--- config.mk ---
export PLATFORM = ihp-sg13g2
export DESIGN_NAME = mux_n1_stream
export DESIGN_NICKNAME = d
export VERILOG_FILES = /design/src/rtl/mux_n1_stream.sv
export SDC_FILE = /design/constraint.sdc
export NUM_CORES = 1
export LEC_CHECK = 0
export CORE_AREA = 24 24 87 90
export CTS_CLUSTER_DIAMETER = 50
export DETAILED_ROUTE_END_ITERATION = 8
export DIE_AREA = 0 0 111 114
export DONT_BUFFER_PORTS = 1
export PLACE_DENSITY = 0.6
export SETUP_SLACK_MARGIN = 0.2
export SLEW_MARGIN = 10
export SYNTH_ARGS = -nofsm -noshare
export SYNTH_HDL_FRONTEND = slang
export SYNTH_SLANG_ARGS = --single-unit
--- constraint.sdc ---
create_clock -name clock -period 1.6 [get_ports clock]
set_input_delay 0.16 -clock clock [delete_from_list [all_inputs] [get_ports clock]]
set_output_delay 0.16 -clock clock [all_outputs]
set_load 0.05 [all_outputs]
--- src/rtl/mux_n1_stream.sv ---
// mux_n1_stream: N:1 stream multiplexer with a registered, handshaked output.
// Each input channel is a valid/ready stream. The winning channel is chosen
// either by a fixed index (mode_in=0) or by round-robin arbitration among the
// valid channels (mode_in=1). The winner's data is captured into a one-entry
// output register, which can refill in the same cycle it drains.
module mux_n1_stream #(
    parameter int WIDTH    = 8,
    parameter int CHANNELS = 4,
    parameter int SEL_W    = 2
) (
    input  logic                      clock,
    input  logic                      resetn,
    input  logic                      mode_in,
    input  logic [SEL_W-1:0]          sel_in,
    input  logic [CHANNELS*WIDTH-1:0] data_in,
    input  logic [CHANNELS-1:0]       valid_in,
    output logic [CHANNELS-1:0]       ready_out,
    output logic [WIDTH-1:0]          y_out,
    output logic [SEL_W-1:0]          y_chan,
    output logic                      y_valid,
    input  logic                      y_ready
);

    typedef enum logic {
        EMPTY = 1'b0,
        FULL  = 1'b1
    } state_e;

    state_e           state_q, state_d;
    logic [WIDTH-1:0] y_out_q, y_out_d;
    logic [SEL_W-1:0] y_chan_q, y_chan_d;
    logic [SEL_W-1:0] last_grant_q, last_grant_d;

    logic [SEL_W-1:0] grant;
    logic             grant_valid;
    logic             load_en;
    logic             in_xfer;
    logic [WIDTH-1:0] sel_data;

    // The output register may load whenever it is empty or being drained.
    assign load_en = (state_q == EMPTY) || y_ready;
    assign in_xfer = load_en && grant_valid;

    // Grant selection: fixed index, or first valid channel after last_grant.
    always_comb begin
        // NOTE: every always_comb output gets a default first so no path
        // leaves it unassigned, which would otherwise infer a latch.
        grant       = '0;
        grant_valid = 1'b0;
        if (!mode_in) begin
            // Comparing against each legal index means an out-of-range
            // sel_in simply matches nothing and never grants.
            for (int k = 0; k < CHANNELS; k++) begin
                if (sel_in == SEL_W'(k) && valid_in[k]) begin
                    grant       = SEL_W'(k);
                    grant_valid = 1'b1;
                end
            end
        end else begin
            // Step i visits channel (last_grant + 1 + i) mod CHANNELS;
            // the first valid one visited wins.
            for (int i = 0; i < CHANNELS; i++) begin
                for (int k = 0; k < CHANNELS; k++) begin
                    if (!grant_valid && valid_in[k] &&
                        k == (int'(last_grant_q) + 1 + i) % CHANNELS) begin
                        grant       = SEL_W'(k);
                        grant_valid = 1'b1;
                    end
                end
            end
        end
    end

    // One-hot ready to the granted channel; forced low while reset is held.
    always_comb begin
        ready_out = '0;
        for (int k = 0; k < CHANNELS; k++) begin
            if (resetn && in_xfer && grant == SEL_W'(k)) begin
                ready_out[k] = 1'b1;
            end
        end
    end

    // Data mux: pick the granted channel's slice of the flattened input.
    always_comb begin
        sel_data = '0;
        for (int k = 0; k < CHANNELS; k++) begin
            if (grant == SEL_W'(k)) begin
                sel_data = data_in[k*WIDTH +: WIDTH];
            end
        end
    end

    // Next-state logic for the output stage and the round-robin pointer.
    always_comb begin
        state_d      = state_q;
        y_out_d      = y_out_q;
        y_chan_d     = y_chan_q;
        last_grant_d = last_grant_q;
        if (in_xfer) begin
            // A new beat replaces the held one even if it drains this cycle.
            state_d  = FULL;
            y_out_d  = sel_data;
            y_chan_d = grant;
            if (mode_in) begin
                last_grant_d = grant;
            end
        end else if (state_q == FULL && y_ready) begin
            state_d = EMPTY;
        end
    end

    // State registers; reset clears the held beat without waiting for a clock.
    always_ff @(posedge clock or negedge resetn) begin
        if (!resetn) begin
            // NOTE: sequential state uses non-blocking assignments so every
            // register samples pre-edge values regardless of block ordering.
            state_q      <= EMPTY;
            y_out_q      <= '0;
            y_chan_q     <= '0;
            last_grant_q <= SEL_W'(CHANNELS - 1);
        end else begin
            state_q      <= state_d;
            y_out_q      <= y_out_d;
            y_chan_q     <= y_chan_d;
            last_grant_q <= last_grant_d;
        end
    end

    assign y_out   = y_out_q;
    assign y_chan  = y_chan_q;
    assign y_valid = (state_q == FULL);

endmodule

--- ihp-sg13g2_excerpts/config.mk ---
# Excerpt of ihp-sg13g2/config.mk
# A value set with ?= is a default, which the design's own settings replace.
export DONT_USE_CELLS += \
sg13g2_lgcp_1 \
sg13g2_sighold \
sg13g2_slgcp_1 \
sg13g2_dfrbp_2
export IO_PLACER_V ?= Metal2
export IO_PLACER_H ?= Metal3
export MIN_ROUTING_LAYER    ?= Metal2
export MAX_ROUTING_LAYER    ?= Metal5
--- ihp-sg13g2_excerpts/tech.lef ---
# Excerpt of ihp-sg13g2/lef/sg13g2_tech.lef
LAYER Metal1
  TYPE ROUTING ;
  DIRECTION HORIZONTAL ;
  PITCH 0.42 ;
  WIDTH 0.16 ;
END Metal1
LAYER Metal2
  TYPE ROUTING ;
  DIRECTION VERTICAL ;
  PITCH 0.48 ;
  WIDTH 0.20 ;
END Metal2
LAYER Metal3
  TYPE ROUTING ;
  DIRECTION HORIZONTAL ;
  PITCH 0.42 ;
  WIDTH 0.20 ;
END Metal3
LAYER Metal4
  TYPE ROUTING ;
  DIRECTION VERTICAL ;
  PITCH 0.48 ;
  WIDTH 0.20 ;
END Metal4
LAYER Metal5
  TYPE ROUTING ;
  DIRECTION HORIZONTAL ;
  PITCH 0.42 ;
  WIDTH 0.20 ;
END Metal5
# Excerpt of ihp-sg13g2/lef/sg13g2_stdcell.lef
SITE CoreSite
  CLASS CORE ;
  SIZE 0.48 BY 3.78 ;
END CoreSite
--- ihp-sg13g2_excerpts/setRC.tcl ---
# Excerpt of ihp-sg13g2/setRC.tcl
# Resistance in kohm and capacitance in pF, per um of wire. Final timing uses extracted values instead.
set_layer_rc -layer Metal2 -resistance 2.53519E-03 -capacitance 1.69121E-04
set_layer_rc -layer Metal3 -resistance 1.54329E-03 -capacitance 1.82832E-04
set_layer_rc -layer Metal4 -resistance 6.31424E-04 -capacitance 1.66454E-04
set_layer_rc -layer Metal5 -resistance 6.84051E-04 -capacitance 8.57431E-05
set_wire_rc -signal -resistance 2.07259E-03 -capacitance 1.73072E-04
set_wire_rc -clock -resistance 2.48603E-03 -capacitance 1.44812E-04
--- ihp-sg13g2_excerpts/cells.lib ---
/* Excerpt of the cell library that the flow read, with its values unchanged. Cells: for some kinds
   of gate, the type with the most total area after synthesis of the first run. Some cells of the
   worst setup path after synthesis of the first run are included. Delay tables are given for some
   arcs of that path. The other tables are samples, cut to their first index points. Everything else
   is left out. */
/* ihp-sg13g2/lib/sg13g2_stdcell_typ_1p20V_25C.lib */
library (sg13g2_stdcell_typ_1p20V_25C) {
  delay_model : table_lookup;
  capacitive_load_unit (1,pf);
  leakage_power_unit : "1pW";
  time_unit : "1ns";
  voltage_unit : "1V";
  nom_temperature : 25;
  nom_voltage : 1.2;
  operating_conditions (sg13g2_stdcell_typ_1p20V_25C) {
    process : 1;
    temperature : 25;
    voltage : 1.2;
  }
  lu_table_template (TIMING_DELAY_7x7ds1) {
    variable_1 : input_net_transition;
    variable_2 : total_output_net_capacitance;
  }
  power_lut_template (passive_POWER_7x1ds1) {
    variable_1 : input_transition_time;
  }
  cell (sg13g2_buf_4) {
    area : 14.5152;
    pin (X) {
      direction : "output";
      function : "A";
      timing () {
        related_pin : "A";
        timing_sense : positive_unate;
        timing_type : combinational;
        cell_rise (TIMING_DELAY_7x7ds1) {
          index_1 ("0.0186, 0.0966, 0.174, 0.3294, 0.6408, 1.263, 2.5074");
          index_2 ("0.001, 0.0936, 0.156, 0.2592, 0.432, 0.72, 1.2");
          values ( \
            "0.0708627, 0.146472, 0.190494, 0.262318, 0.382614, 0.582578, 0.915767", \
            "0.112562, 0.189354, 0.233147, 0.305124, 0.425221, 0.625319, 0.958699", \
            "0.142069, 0.221334, 0.264958, 0.336668, 0.456993, 0.657009, 0.989728", \
            "0.186016, 0.270647, 0.313167, 0.384914, 0.504516, 0.704125, 1.03711", \
            "0.250398, 0.343617, 0.387176, 0.458528, 0.576566, 0.774763, 1.10751", \
            "0.343592, 0.452729, 0.497676, 0.567669, 0.685707, 0.882699, 1.21466", \
            "0.476174, 0.609273, 0.659483, 0.731131, 0.84833, 1.04444, 1.3752" \
          );
        }
      }
    }
    pin (A) {
      direction : "input";
      capacitance : 0.00370215;
    }
  }
  cell (sg13g2_buf_8) {
    area : 23.5872;
    cell_leakage_power : 692.69;
    pin (X) {
      direction : "output";
      function : "A";
    }
    pin (A) {
      direction : "input";
      capacitance : 0.00856578;
    }
  }
  cell (sg13g2_dfrbpq_1) {
    area : 48.9888;
    cell_leakage_power : 510.516;
    pin (Q) {
      direction : "output";
      function : "IQ";
      timing () {
        related_pin : "CLK";
        timing_sense : non_unate;
        timing_type : rising_edge;
        cell_rise (TIMING_DELAY_7x7ds1) {
          index_1 ("0.0186, 0.0966, 0.174, 0.3294, 0.6408, 1.263, 2.5074");
          index_2 ("0.001, 0.0234, 0.039, 0.0648, 0.108, 0.18, 0.3");
          values ( \
            "0.156312, 0.221556, 0.264872, 0.336742, 0.456284, 0.655461, 0.98727", \
            "0.193883, 0.259702, 0.303134, 0.374646, 0.494267, 0.693571, 1.02603", \
            "0.219552, 0.28525, 0.328671, 0.400172, 0.519756, 0.718981, 1.05283", \
            "0.258003, 0.323679, 0.367198, 0.438686, 0.558207, 0.75734, 1.0894", \
            "0.313349, 0.378983, 0.422406, 0.494019, 0.613563, 0.812697, 1.14462", \
            "0.389671, 0.455303, 0.498808, 0.570266, 0.689911, 0.889149, 1.22102", \
            "0.492522, 0.55849, 0.601935, 0.673454, 0.793027, 0.992345, 1.32417" \
          );
        }
      }
    }
    pin (CLK) {
      direction : "input";
      capacitance : 0.00276968;
      internal_power () {
        rise_power (passive_POWER_7x1ds1) {
          index_1 ("0.0186, 0.0966");
          values ( \
            "0.0110468, 0.0106605" \
          );
        }
      }
    }
    pin (D) {
      direction : "input";
      capacitance : 0.00141962;
    }
    pin (RESET_B) {
      direction : "input";
      capacitance : 0.00508666;
    }
    ff (IQ,IQN) {
      clear : "RESET_B'";
      clocked_on : "CLK";
      next_state : "D";
    }
  }
  cell (sg13g2_mux4_1) {
    area : 38.1024;
    cell_leakage_power : 464.975;
    pin (X) {
      direction : "output";
      function : "(A0*(!S0*!S1))+(A1*(S0*!S1))+(A2*(!S0*S1))+(A3*(S0*S1))";
    }
    pin (A0) {
      direction : "input";
      capacitance : 0.0027824;
    }
    pin (A1) {
      direction : "input";
      capacitance : 0.00275974;
    }
    pin (A2) {
      direction : "input";
      capacitance : 0.00278105;
    }
    pin (A3) {
      direction : "input";
      capacitance : 0.00284281;
    }
    pin (S0) {
      direction : "input";
      capacitance : 0.00824878;
    }
    pin (S1) {
      direction : "input";
      capacitance : 0.00501805;
    }
  }
  cell (sg13g2_nor3_1) {
    area : 9.072;
    pin (Y) {
      direction : "output";
      function : "!(A+B+C)";
      timing () {
        related_pin : "B";
        timing_sense : negative_unate;
        timing_type : combinational;
        cell_fall (TIMING_DELAY_7x7ds1) {
          index_1 ("0.0186, 0.0966, 0.174, 0.3294, 0.6408, 1.263, 2.5074");
          index_2 ("0.001, 0.0234, 0.039, 0.0648, 0.108, 0.18, 0.3");
          values ( \
            "0.0273602, 0.0768107, 0.110157, 0.165141, 0.257053, 0.410222, 0.665257", \
            "0.0555303, 0.123415, 0.159222, 0.215354, 0.307246, 0.460181, 0.715334", \
            "0.071386, 0.158705, 0.200644, 0.26168, 0.356224, 0.509528, 0.764505", \
            "0.0924749, 0.211859, 0.265388, 0.339547, 0.445844, 0.605727, 0.861685", \
            "0.12004, 0.28928, 0.362413, 0.460102, 0.592818, 0.779161, 1.054", \
            "0.152371, 0.3957, 0.500718, 0.635132, 0.816247, 1.05449, 1.38434", \
            "0.185397, 0.52852, 0.68235, 0.879703, 1.13179, 1.46298, 1.8961" \
          );
        }
      }
    }
    pin (A) {
      direction : "input";
      capacitance : 0.00301098;
    }
    pin (B) {
      direction : "input";
      capacitance : 0.00302226;
    }
    pin (C) {
      direction : "input";
      capacitance : 0.00289876;
    }
  }
}
Word level (Yosys, flattened, before mapping)
Index checks and enable logic that the tools add are counted.
W data, S select, Z words.
- add/subtract/negate cells: 4
- eq/ne operators: 18
- muxes and demuxes: 65
- bitwise gates (word level): 5
- reductions and logical operators: 70
- operators by type and width (kind ; number):
    $logic_not A32 Y1 ; 4
    $mux W1 ; 44
    $logic_and A1 B1 Y1 ; 42
    $mux W2 ; 17
    $mux W8 ; 4
    $eq A3 B3 Y1 const A ; 8
    $logic_not A1 Y1 ; 15
    $eq A2 B3 Y1 const A ; 4
    $eq A2 B2 Y1 const B ; 4
    $reduce_or A2 Y1 ; 4
    $add A2 B1 Y2 const B ; 2
    $add A2 B2 Y2 const B ; 2
    $and A1 B1 Y1 const A ; 4
    $eq A2 B1 Y1 const B ; 2
    $logic_not A2 Y1 ; 2
    $reduce_and A2 Y1 ; 1
    $reduce_bool A2 Y1 ; 1
    $logic_or A1 B1 Y1 ; 1
    $not A1 Y1 ; 1
- register bits: 13
- input bits: 42
- output and inout bits: 15
- word-level logic and storage cells: 166

Logic depth before layout (Yosys ltp)
Gate-level depths: netlist of the first run.
- depth in word-level cells: 87
- gate-level depth with buffers: 9
- gate-level depth less buffers: 6

Worst setup path after synthesis of the first run
Ideal clock, no wire load.
- path kind: register to output
- start point: register last_grant_q[0]
- end point: output ready_out[2]
- arrival: 1.297 ns
- required time: 1.440 ns
- path slack: 0.143 ns
- cell stages (with the launch flop): 9
- buffers on the path: 2
- path through: dfrbpq_1 buf_8 nor3_1 o21ai_1 nand3_1 a21oi_2 buf_4 inv_1 nor3_1
- word-level cells in the longest chain between the ends: 86
- elaborated cells on any way between the ends: 127
- those cells by class: add/sub: 4; eq/ne: 13; mux: 49; bitwise: 4; reduce/logical: 57
- ends and longest elaborated chain (what ; RTL line ; RTL):
    from (decl) ; 32 ; logic [SEL_W-1:0] last_grant_q, last_grant_d;
    from (signal assigned) ; 121 ; last_grant_q <= SEL_W'(CHANNELS - 1);
    from (signal assigned) ; 126 ; last_grant_q <= last_grant_d;
    $add A2 B1 Y2 * ; 65 ; k == (int'(last_grant_q) + 1 + i) % CHANNELS) begin
    $reduce_or A2 Y1 (no line) ; n/a ;
    $and A1 B1 Y1 (no line) ; n/a ;
    $logic_not A32 Y1 ; 65 ;
    $logic_and A1 B1 Y1 ; 64 ; if (!grant_valid && valid_in[k] &&
    $mux W1 ; 64 ;
    $mux W1 ; 50 ; if (!mode_in) begin
    $logic_not A1 Y1 ; 64 ;
    [... 69 more ...] ; n/a ;
    $logic_not A1 Y1 ; 64 ;
    $logic_and A1 B1 Y1 (2 in a row) ; 64 ;
    $mux W1 ; 64 ;
    $mux W1 ; 50 ;
    $logic_and A1 B1 Y1 ; 42 ; assign in_xfer = load_en && grant_valid;
    $logic_and A1 B1 Y1 ; 78 ; if (resetn && in_xfer && grant == SEL_W'(k)) begin
    $logic_and A1 B1 Y1 * ; 78 ;
    $mux W1 * ; 78 ;
    to (decl) ; 17 ; output logic [CHANNELS-1:0] ready_out,
Mark *: on every way between the ends. The rest lies on a longest branch, timed or not. The select of a mux whose other input is x is not followed.

Final worst setup path of the first run
- start point: register last_grant_q[0]
- end point: output ready_out[3]
Same word-level chain as after synthesis.

The excerpt's cells in the synthesized netlist of the first run
- cells by type (cell ; number ; area (um2)):
    dfrbpq_1 ; 13 ; 636.9
    mux4_1 ; 8 ; 304.8
    buf_8 ; 3 ; 70.8
    nor3_1 ; 5 ; 45.4
    buf_4 ; 2 ; 29.0
    types not in the excerpt (15) ; 55 ; 678.6
    all cells ; 86 ; 1765.4

Slew, load and delay along the worst setup path after synthesis of the first run
Ideal clock, no wire load.
- path kind: register to output
- clock arrival at the launching flip-flop: 0.0000 ns
- arc by arc (cell ; arc ; transitions ; slew at the input (ns) ; fanout ; output load (pF) ; cell delay (ns)):
    dfrbpq_1 ; CLK->Q ; rise->rise ; 0.0000 ; 1 ; 0.0087 ; 0.1698
    buf_8 ; A->X ; rise->rise ; 0.0467 ; 9 ; 0.0321 ; 0.0818
    nor3_1 ; B->Y ; rise->fall ; 0.0306 ; 1 ; 0.0031 ; 0.0366
    o21ai_1 ; B1->Y ; fall->rise ; 0.0271 ; 1 ; 0.0031 ; 0.0363
    nand3_1 ; B->Y ; rise->fall ; 0.0695 ; 1 ; 0.0059 ; 0.1009
    a21oi_2 ; A1->Y ; fall->rise ; 0.0773 ; 4 ; 0.0286 ; 0.1466
    buf_4 ; A->X ; rise->rise ; 0.1476 ; 10 ; 0.0405 ; 0.1655
    inv_1 ; A->Y ; rise->fall ; 0.0610 ; 2 ; 0.0061 ; 0.0458
    nor3_1 ; A->Y ; fall->rise ; 0.0331 ; 1 ; 0.0500 ; 0.5135
- arrival: 1.2967 ns
- required time: 1.4400 ns
- path slack: 0.1433 ns

==> qor.yml, run 1 <==
syn_nets: 128
path_class: "reg2out"
syn_area_per_cell_sq_um: 20.53
drv_fanout: 0
finalNetCount: 148
skew_ns: 0.007022
wl_per_cell_um: 40.53
die_w_um: 111
numPortBuffers: 0
cp.required_ns: 1.44
slew_headroom_pct: 90.17
clock.fmax_ghz: 0.6851
grt_max_degree: 16
setup-tns-final_ns: 0
synth_top_cell_by_area: "dfrbpq_1"
dpl.cell_count: 93
cts_tree: "done"
fin_ws_ns: 0.1404
metal4WireLength_um: 64
antenna_found_initial: 0
drive_above_1_share_pct: 25.71
num_antenna_cells: 0
ctsHoldBuffers: 0
final_cells: 105
wl_metal2_mm: 2.040
yosysWarnings: 1
drt_iter0_markers: 87
clock_path_buffers: 2
rsz0062_at_grt: "yes"
metal3_length_mm: 2.151
syn_inst: 86
firstDrtPassIters: 4
rows: 16
p_per_area_nw_per_um2: 684.0
syn-cell-area_sq_um: 1765
cts_buffers: 3
finalWeightedCongestion: 0.5940
clock_sinks: 13
yosysSeqAreaShare_pct: 36.07
initial_core_util_pct: 46.42
setup_viol: 0
path_clk_slew_ns: 0.08
crit_path_end_kind: "output port"
total_leakage_power_uw: 0.1297
cp-start-kind: "register"
io_pins: 57
cts-htree-levels: 1
ys_types: 20
hp-class: "in2async"
synth_area_leaders: "dfrbpq_1 (36%), mux4_1 (17%), mux2_1 (12%)"
routed_via_density: 7.229
status: "finished, final reports clean"
worst_slew_pin_slew_ns: 0.2464
crit_fanout: 7
crit_arrival_ns: 1.30
ys_seq_elements: 13
core-area_sq_um: 3803
period_needed_ns: 1.460
gr-total-overflow: 0
clock_latency_ns: 0.17
postRouteAntennaNets: 0
place_hpwl_mm: 3.475
layout-area-overhead-vs-synth_pct: 11.72
tapCellCount: 0
drc: 0
yosysTopAreaCellShare_pct: 36.07
dieArea_sq_um: 12650
grt.total_usage_pct: 4.445
finalHoldViolations: 0
routed_wl_mm: 4.256
grt_pass1_vias: 812
drv_slew: 0
top_layer_used: "Metal4"
max_cap_viol_count: 0
post-route-period-util_pct: 91.23
grt_pass1_wl_mm: 6.019
root_buffer: "buf_2"
final_util_pct: 51.86
vdd_ir_drop_max_v: 0.004540
via_count: 759
power_uw: 1349
die_height_um: 114
post-place-ws_ns: 0.1770
routing by layer:
layer | vias up | GRT usage (%)
Metal5 | - | 0
Metal2 | 363 | 10.22
Metal1 | 378 | -
Metal3 | 18 | 7.815
Metal4 | 0 | 0.03857
cell usage in the layout, fill, tap and decap left out, drive strengths merged:
cell | Yosys | final
nor4 | 1 | 1
a21oi | 1 | 1
nand3 | 4 | 4
a21o | 1 | 1
mux2 | 15 | 15
o21ai | 6 | 6
nand2b | 4 | 4
dfrbpq | 13 | 13
nor2 | 4 | 4
nor3 | 5 | 5
buf | 6 | 24
a221oi | 3 | 3
nor2b | 6 | 6
mux4 | 8 | 8
nand2 | 6 | 6
inv | 3 | 4
Yosys cell counts (all sizes together):
cell type  number
mux2           15
dfrbpq         13
mux4            8
buf             6
nand2           6
nor2b           6
o21ai           6
nor3            5
nand2b          4
nand3           4
nor2            4
a221oi          3
inv             3
a21o            1
a21oi           1
nor4            1
through the flow:
stage                     hold slack (ns)  instance area (sq um)
after floorplan                    0.2570                   1773
after global placement             0.2669                   1774
after detailed placement           0.2660                   1774
after CTS                         0.07932                   1874
after global routing              0.06996                   1972
final                             0.08070                   1972
critical path: stages (launching register included):
cell	delay [ns]
dfrbpq_2	0.25
nor2b_2	0.12
a221oi_1	0.07
nor3_1	0.12
a221oi_1	0.07
buf_4	0.10
buf_1	0.08
buf_8	0.09
nor3_2	0.11
buf_8	0.13
sequential cells by signal (all words and copies together), names as in the netlist:
register	flops
y_valid	1
y_chan	2
y_out	8
last_grant_q	2
power by group:
| part | internal [uW] | switching, uW |
|---|---|---|
| sequential | 592 | 225 |
| combinational | 274 | 155 |
| clock | 39.5 | 62.5 |
| total | 906 | 443 |
layout make-up:
class | instances | area (sq um)
clock buffer | 3 | 27.22
clock inverter | 1 | 5.443
fill | 207 | 1831
inverter | 3 | 16.33
multi-input combinational | 64 | 1007
sequential | 13 | 640.5
timing repair buffer | 21 | 275.8
logic make-up (layout without fill, tap and decap cells):
family                 count (synthesis)  count (layout)  synth area share [%]
AOI/OAI and AO/OA                     11              11                 7.091
buffers and inverters                  9              28                 9.147
DFF                                   13              13                 36.07
muxes                                 23              23                 32.99
and+or+nand+nor                       30              30                 14.70
path summary, 6_finish.rpt:
check	start	to	slack [ns]	cells after the start
max	last_grant_q[0]	ready_out[3]	0.14	9
min	resetn	y_valid	0.08	0
max reg2reg	last_grant_q[0]	y_out[6]	0.17	9
min reg2reg	y_valid	y_valid	0.33	2
max in group asynchronous	resetn	y_out[2]	1.49	0
min in group clock	y_ready	y_valid	0.14	2
timing repair:
action | in CTS | in global routing
pin swaps | 6 | 3
setup buffers | 5 | 3
resized for setup | 7 | 12
setup endpoints to repair | 5 | 12
Power figures use the tool's default switching activity.
==> run 2: changes to the inputs <==
Settings changed: ABC_AREA set to 1, CORE_AREA 24 24 87 90 to unset, CORE_MARGIN set to 24, CORE_UTILIZATION set to 48, DIE_AREA 0 0 111 114 to unset, PLACE_DENSITY 0.6 to 0.63, SLEW_MARGIN 10 to 20.
==> run 2 against run 1 <==
The flow now finishes with violations (setup timing). Final area increased by 39%. Routed wire length increased by 45%. Critical path depth increased by 5. Die area increased by 3.9%. First-iteration DRC count increased by 22%. Sequential cell count unchanged. Cell count increased by 120%. Synthesized cell count increased by 110%. Power increased by 25%. Via count increased by 77%. Critical path type unchanged. Critical endpoint is now ready_out[2].
==> qor.yml, run 2 <==
place_hpwl_mm: 4.833  # +39%
ys_seq_elements: 13  # unchanged
clock.fmax_ghz: 0.5142  # -25%
clock_latency_ns: 0.19  # +0.02 ns
violations: "setup timing"
p_per_area_nw_per_um2: 614.3  # -10%
dieArea_sq_um: 13150  # +3.9%
crit_path_end_kind: "output port"
post-route-period-util_pct: 121.6  # +30 points
hp-class: "in2async"
rows: 16  # unchanged
fin_ws_ns: -0.3449  # -0.4853 ns
ys.flop_type: "dfrbpq_1"
drc: 0  # unchanged
synth_top_cell_by_area: "dfrbpq_1"
power_uw: 1689  # +25%
finalHoldViolations: 0  # unchanged
ys_types: 23  # +15%
grt_pass1_vias: 1332  # +64%
final_cells: 230  # +120%
syn_nets: 222  # +73%
cp_slowest_stage_delay_ns: 0.25  # about the same
cp-start-kind: "register"
initial_core_util_pct: 53.26  # +6.8 points
yosysSeqAreaShare_pct: 29.85  # -6.2 points
vdd_ir_drop_max_v: 0.004245  # -6.5%
final_common_cell: "buf_1"
total_leakage_power_uw: 0.09957  # -23%
syn_inst: 180  # +110%
path_class: "reg2out"
slew_headroom_pct: 90.00  # -0.18 points
worst_slew_pin_slew_ns: 0.2508  # +0.004387 ns
crit_arrival_ns: 1.78  # +0.48 ns
layout-area-overhead-vs-synth_pct: 28.83
num_antenna_cells: 0  # unchanged
grt_max_degree: 15  # -1
crit_fanout: 5  # -2
die_w_um: 114.7  # +3.3%
clock_path_buffers: 2  # unchanged
synth_most_common_cell: "nand3_1"
finalWeightedCongestion: 0.5780  # -2.7%
dpl.cell_count: 197  # +110%
postLayoutCellArea_sq_um: 2749  # +39%
firstDrtPassIters: 4  # unchanged
yosysWarnings: 1  # unchanged
max_cap_viol_count: 0  # unchanged
detailed_place.area_sq_um: 2366  # +33%
cts_buffers: 3  # unchanged
routed_wl_mm: 6.161  # +45%
via_count: 1347  # +77%
n_fill_cell: 196  # -5.3%
tapCellCount: 0  # unchanged
drt_iter0_markers: 106  # +22%
period_needed_ns: 1.945  # +0.4853 ns
root_buffer: "buf_2"
cp.required_ns: 1.44  # about the same
finalNetCount: 273  # +84%
io_pins: 57  # unchanged
rsz0062_at_grt: "yes"
drive_above_1_share_pct: 27.83  # +2.1 points
metal3_length_mm: 2.870  # +33%
antenna_found_initial: 0  # unchanged
largest_reg_flops: 8  # unchanged
syn-cell-area_sq_um: 2134  # +21%
clock_sinks: 13  # unchanged
metal4WireLength_um: 217  # +240%
setup_viol: 14  # +14
core-area_sq_um: 4006  # +5.3%
gr-total-overflow: 0  # unchanged
numPortBuffers: 0  # unchanged
synth.top_cells.by_count: "nand3_1 (32), nor2_1 (27), nor2b_1 (22)"
postRouteAntennaNets: 0  # unchanged
syn_area_per_cell_sq_um: 11.85  # -42%
drv_fanout: 0  # unchanged
slowest_stage: "dfrbpq_2"
routed_via_density: 5.857  # -19%
die_height_um: 114.7  # +0.59%
hold_slack_ns: 0.06011  # -0.02059 ns
grt.total_usage_pct: 6.256  # +1.8 points
drv_slew: 0  # unchanged
crit_chain: "buf_2, nor3_2, nor2_2, nand4_1, nor3_2, buf_1, buf_1, a21oi_1, and2_2, nand2_2, nand2_2, buf_8, nor4_2, buf_8"
synth_area_leaders: "dfrbpq_1 (30%), nand3_1 (14%), nor2b_1 (9.4%)"
skew_ns: 0.01069  # +0.003664 ns
final_cell_mix: "buf_1 (33), nand3_1 (32), nor2_1 (25), nor2b_1 (21), nand2_2 (15)"
cts_tree: "done"
path_clk_slew_ns: 0.09  # about the same
grt_pass1_wl_mm: 8.784  # +46%
wl_metal2_mm: 3.072  # +51%
setup-tns-final_ns: -3.863  # -3.863 ns
cts-htree-levels: 1  # unchanged
status: "complete, but fails checks"
wl_per_cell_um: 26.79  # -34%
yosysTopAreaCellShare_pct: 29.85  # -6.2 points
[run 2: cell count changes in the layout (fill, tap and decap cells not counted), moves of 6 or more]
cell and change:
mux4_1 -8, buf_1 +21, buf_2 +6, mux2_1 -12
nand3_1 +28, nor2_2 +7, nand2_2 +14, nor2b_1 +18
nor2_1 +23
[run 2: stage by stage]
stage | util, % | setup WS [ns]
after floorplan | - | -0.09966
after global placement | 59.06 | -0.05079
after detailed placement | 59.06 | -0.07683
after CTS | 65.94 | -0.2800
after global routing | 68.61 | -0.4942
final | 68.61 | -0.3449
[run 2: timing repair]
action,in CTS,in global routing
pin swaps,12,15
endpoints found under the setup margin,17,17
setup buffers,20,9
hold buffers,0,0
cloned,0,0
gates resized for setup,16,8
endpoints found under the hold margin,0,0
[run 2: final cells by class]
cell class / count / area, sq um / share of cell area (%)
Inverter: 13 / 87.09 / 3.168
Multi-Input combinational cell: 150 / 1437 / 52.28
Clock buffer: 3 / 27.22 / 0.9901
Timing Repair Buffer: 50 / 551.6 / 20.07
Sequential cell: 13 / 640.5 / 23.30
Clock inverter: 1 / 5.443 / 0.1980
[run 2: logic make-up (layout without fill, tap and decap cells)]
logic type | count (synthesis) | in the layout | synth area share, %
and+or+nand+nor | 139 | 139 | 57.99
buffers and inverters | 17 | 67 | 7.228
DFF | 13 | 13 | 29.85
AOI/OAI and AO/OA | 11 | 11 | 4.932
[run 2: worst paths after layout]
kind / start / end / slack, ns / cells past startpoint
min in group clock: mode_in / last_grant_q[0] / 0.12 / 2
min: resetn / y_out[3] / 0.06 / 0
min reg2reg: last_grant_q[0] / last_grant_q[0] / 0.44 / 3
max reg2reg: last_grant_q[1] / y_out[1] / -0.34 / 18
max in group asynchronous: resetn / y_valid / 1.51 / 0
max: last_grant_q[1] / ready_out[2] / -0.34 / 14
[run 2: power breakdown]
part | switching [uW] | internal, uW
registers | 225 | 586
clock network | 76.8 | 39.9
logic | 389 | 372
[run 2: worst max-delay path, delay by kind of cell, from the launching register on]
family,cells,cell delay [ns]
AND/OR/NAND/NOR,8,0.79
buffers and inverters,5,0.52
flip-flops,1,0.25
AO/OA/AOI/OAI,1,0.06
[run 2: layer usage]
metal / track usage [%] / share of wire (%) / vias up
Metal1: - / - / 705
Metal2: 14.70 / 50 / 593
Metal3: 10.73 / 47 / 49
Metal4: 0.03693 / 3.5 / 0
Metal5: 0 / 0 / -
==> run 3: changes to the inputs <==
--- a/config.mk
+++ b/config.mk
@@ -13,4 +13,5 @@
 export DONT_BUFFER_PORTS = 1
 export PLACE_DENSITY = 0.63
+export RECOVER_POWER = 100
 export SETUP_SLACK_MARGIN = 0.2
 export SLEW_MARGIN = 20
==> constraint.sdc (replaced) <==
create_clock -name clock -period 1.6 [get_ports clock]
set_input_delay 0.32 -clock clock [delete_from_list [all_inputs] [get_ports clock]]
set_output_delay 0.32 -clock clock [all_outputs]
set_load 0.05 [all_outputs]
==> run 3 against run 2 <==
Critical endpoint unchanged. Highest routed layer unchanged. Power grew 8.7%. Global-route usage rose by 0.50 points. Hold slack improved by 0.17 ns. Largest cell class unchanged. Die area unchanged. Critical path type unchanged. Sequential cell count did not move. Sequential share of layout area is 2.4 points lower. Sequential power is essentially flat. Cell count increased by 12%. Clock-buffer cell count stayed put. The flow still finishes with violations (setup timing). Via count up 14%.
==> qor.yml, run 3 (same netlist as run 2, synthesis figures left out) <==
crit_path_end_kind: "output port"
drive_above_1_share_pct: 34.63  # +6.8 points
largest_reg_flops: 8  # unchanged
numPortBuffers: 0  # unchanged
pwr-share-seq_pct: 44.3  # -3.7 points
grt_pass1_vias: 1431  # +7.4%
rows: 16  # unchanged
cts_tree: "done"
firstDrtPassIters: 4  # unchanged
path_class: "reg2out"
clock_path_buffers: 2  # unchanged
postRouteAntennaNets: 0  # unchanged
skew_ns: 0.004045  # -0.006641 ns
gr-total-overflow: 0  # unchanged
timing.rr.end: "y_out[5]"
final_cell_mix: "buf_1 (52), nand3_1 (32), nor2_1 (17), nor2_2 (17), nand2_2 (16)"
worst_slew_pin_slew_ns: 0.2604  # +0.009606 ns
max_cap_viol_count: 0  # unchanged
initial_core_util_pct: 53.26  # unchanged
clock_sinks: 13  # unchanged
hp-class: "in2async"
die_height_um: 114.7  # unchanged
power_uw: 1836  # +8.7%
core-area_sq_um: 4006  # unchanged
place_hpwl_mm: 4.908  # +1.5%
total_leakage_power_uw: 0.08374  # -16%
final_common_cell: "buf_1"
vdd_ir_drop_max_v: 0.004617  # +8.8%
grt_pass1_wl_mm: 9.518  # +8.4%
crit_fanout: 6  # +1
r2r-start: "last_grant_q[1]"
num_antenna_cells: 0  # unchanged
finalWeightedCongestion: 0.5926  # +2.5%
postLayoutCellArea_sq_um: 3066  # +12%
dpl.cell_count: 224  # +14%
clock.fmax_ghz: 0.4862  # -5.4%
p_per_area_nw_per_um2: 598.7  # -2.5%
layout-area-overhead-vs-synth_pct: 43.71
root_buffer: "buf_2"
drv_fanout: 0  # unchanged
cts-htree-levels: 1  # unchanged
tapCellCount: 0  # unchanged
grt.total_usage_pct: 6.754  # +0.50 points
crit_arrival_ns: 1.74  # -0.04 ns
finalHoldViolations: 0  # unchanged
wl_per_cell_um: 26.52  # -1.0%
final_cells: 257  # +12%
rsz0062_at_grt: "yes"
die_w_um: 114.7  # unchanged
routed_wl_mm: 6.815  # +11%
via_count: 1540  # +14%
status: "complete, but fails checks"
path_clk_slew_ns: 0.08  # about the same
cp-start-kind: "register"
worst_r2r_path_depth: 18  # unchanged
setup-tns-final_ns: -4.442  # -0.5788 ns
detailed_place.area_sq_um: 2571  # +8.7%
ff2ff_setup_slack_ns: -0.35  # about the same
antenna_found_initial: 0  # unchanged
drv_slew: 0  # unchanged
drt_iter0_markers: 162  # +53%
finalNetCount: 300  # +9.9%
violations: "setup timing"
drc: 0  # unchanged
dieArea_sq_um: 13150  # unchanged
cp.required_ns: 1.28  # -0.16 ns
slew_headroom_pct: 89.62  # -0.38 points
power_frac_comb_pct: 49.5  # +4.4 points
pwr-share-clk_pct: 6.2  # -0.7 points
io_pins: 57  # unchanged
cts_buffers: 3  # unchanged
clock_latency_ns: 0.18  # about the same
fin_ws_ns: -0.4567  # -0.1118 ns
setup_viol: 15  # +1
routed_via_density: 5.992  # +2.3%
swShare_pct: 40.68  # -0.22 points
post-route-period-util_pct: 128.5  # +7.0 points
period_needed_ns: 2.057  # +0.1118 ns
grt_max_degree: 15  # unchanged
power.internal_uw: 1089  # +9.1%
p_sw_uw: 746.9  # +8.1%
-- run 3: changes by cell type in the layout (fill, tap and decap cells not counted), moves of 2 or more --
cell,delta
nor2b_1,-7
nor2b_2,+7
buf_2,+4
nor2_2,+8
inv_2,-2
buf_8,+5
buf_1,+19
nor2_1,-8
inv_4,+2
-- run 3: worst max-delay path by stage --
stage,startpoint,to,slack (ns),cells after the start
after global routing,last_grant_q[1],ready_out[2],-0.58,13
after detailed placement,valid_in[3],ready_out[3],-0.25,12
after CTS,last_grant_q[0],ready_out[3],-0.37,13
after floorplan,valid_in[1],ready_out[3],-0.33,11
final,last_grant_q[1],ready_out[2],-0.46,13
after global placement,valid_in[0],ready_out[0],-0.17,16
-- run 3: layout make-up --
class	count	area [sq um]
clock inverter	1	5.443
timing repair buffer	77	798.3
sequential	13	640.5
inverter	13	94.35
clock buffer	3	27.22
fill	183	939.9
multi-input combinational	150	1501
-- run 3: metal layers --
layer   share of wire [%]  global-route usage, %  wire, um  vias up
Metal5                  0                      0         0        -
Metal4                5.0                      0       340        0
Metal3                 46                  11.38      3134       73
Metal2                 49                  16.17      3340      710
Metal1                  -                      -         -      757
-- run 3: power by group through the flow --
stage | logic (uW) | clock network (uW) | registers (uW)
global placement | 620 | 0 | 820
detailed placement | 638 | 0 | 820
global route | 982 | 124 | 825
floorplan | 448 | 0 | 801
CTS | 777 | 115 | 814
finish | 908 | 114 | 814
-- run 3: stage by stage --
step / setup slack [ns] / util (%) / hold WS [ns]
after floorplan: -0.3275 / - / 0.3561
after detailed placement: -0.2547 / 64.18 / 0.3575
after global placement: -0.1731 / 64.18 / 0.3596
after CTS: -0.3745 / 71.56 / 0.2294
final: -0.4567 / 76.54 / 0.2272
after global routing: -0.5814 / 76.54 / 0.2172
-- run 3: repair_timing --
action,4_1_cts,5_1_grt
setup buffers,19,10
hold buffers,0,0
hold endpoints to repair,0,0
pin swaps,12,16
endpoints found under the setup margin,17,17
resized for setup,23,32
-- run 3: critical path, stage by stage (launching register included) --
cell	delay, ns
dfrbpq_2	0.26
inv_4	0.04
nand2_2	0.04
nor2_2	0.04
nor2_2	0.07
nand4_1	0.17
nor3_2	0.15
nand4_1	0.16
nand2_1	0.08
nand2_2	0.07
nand2_2	0.04
nand2_2	0.11
nor4_2	0.18
buf_8	0.14
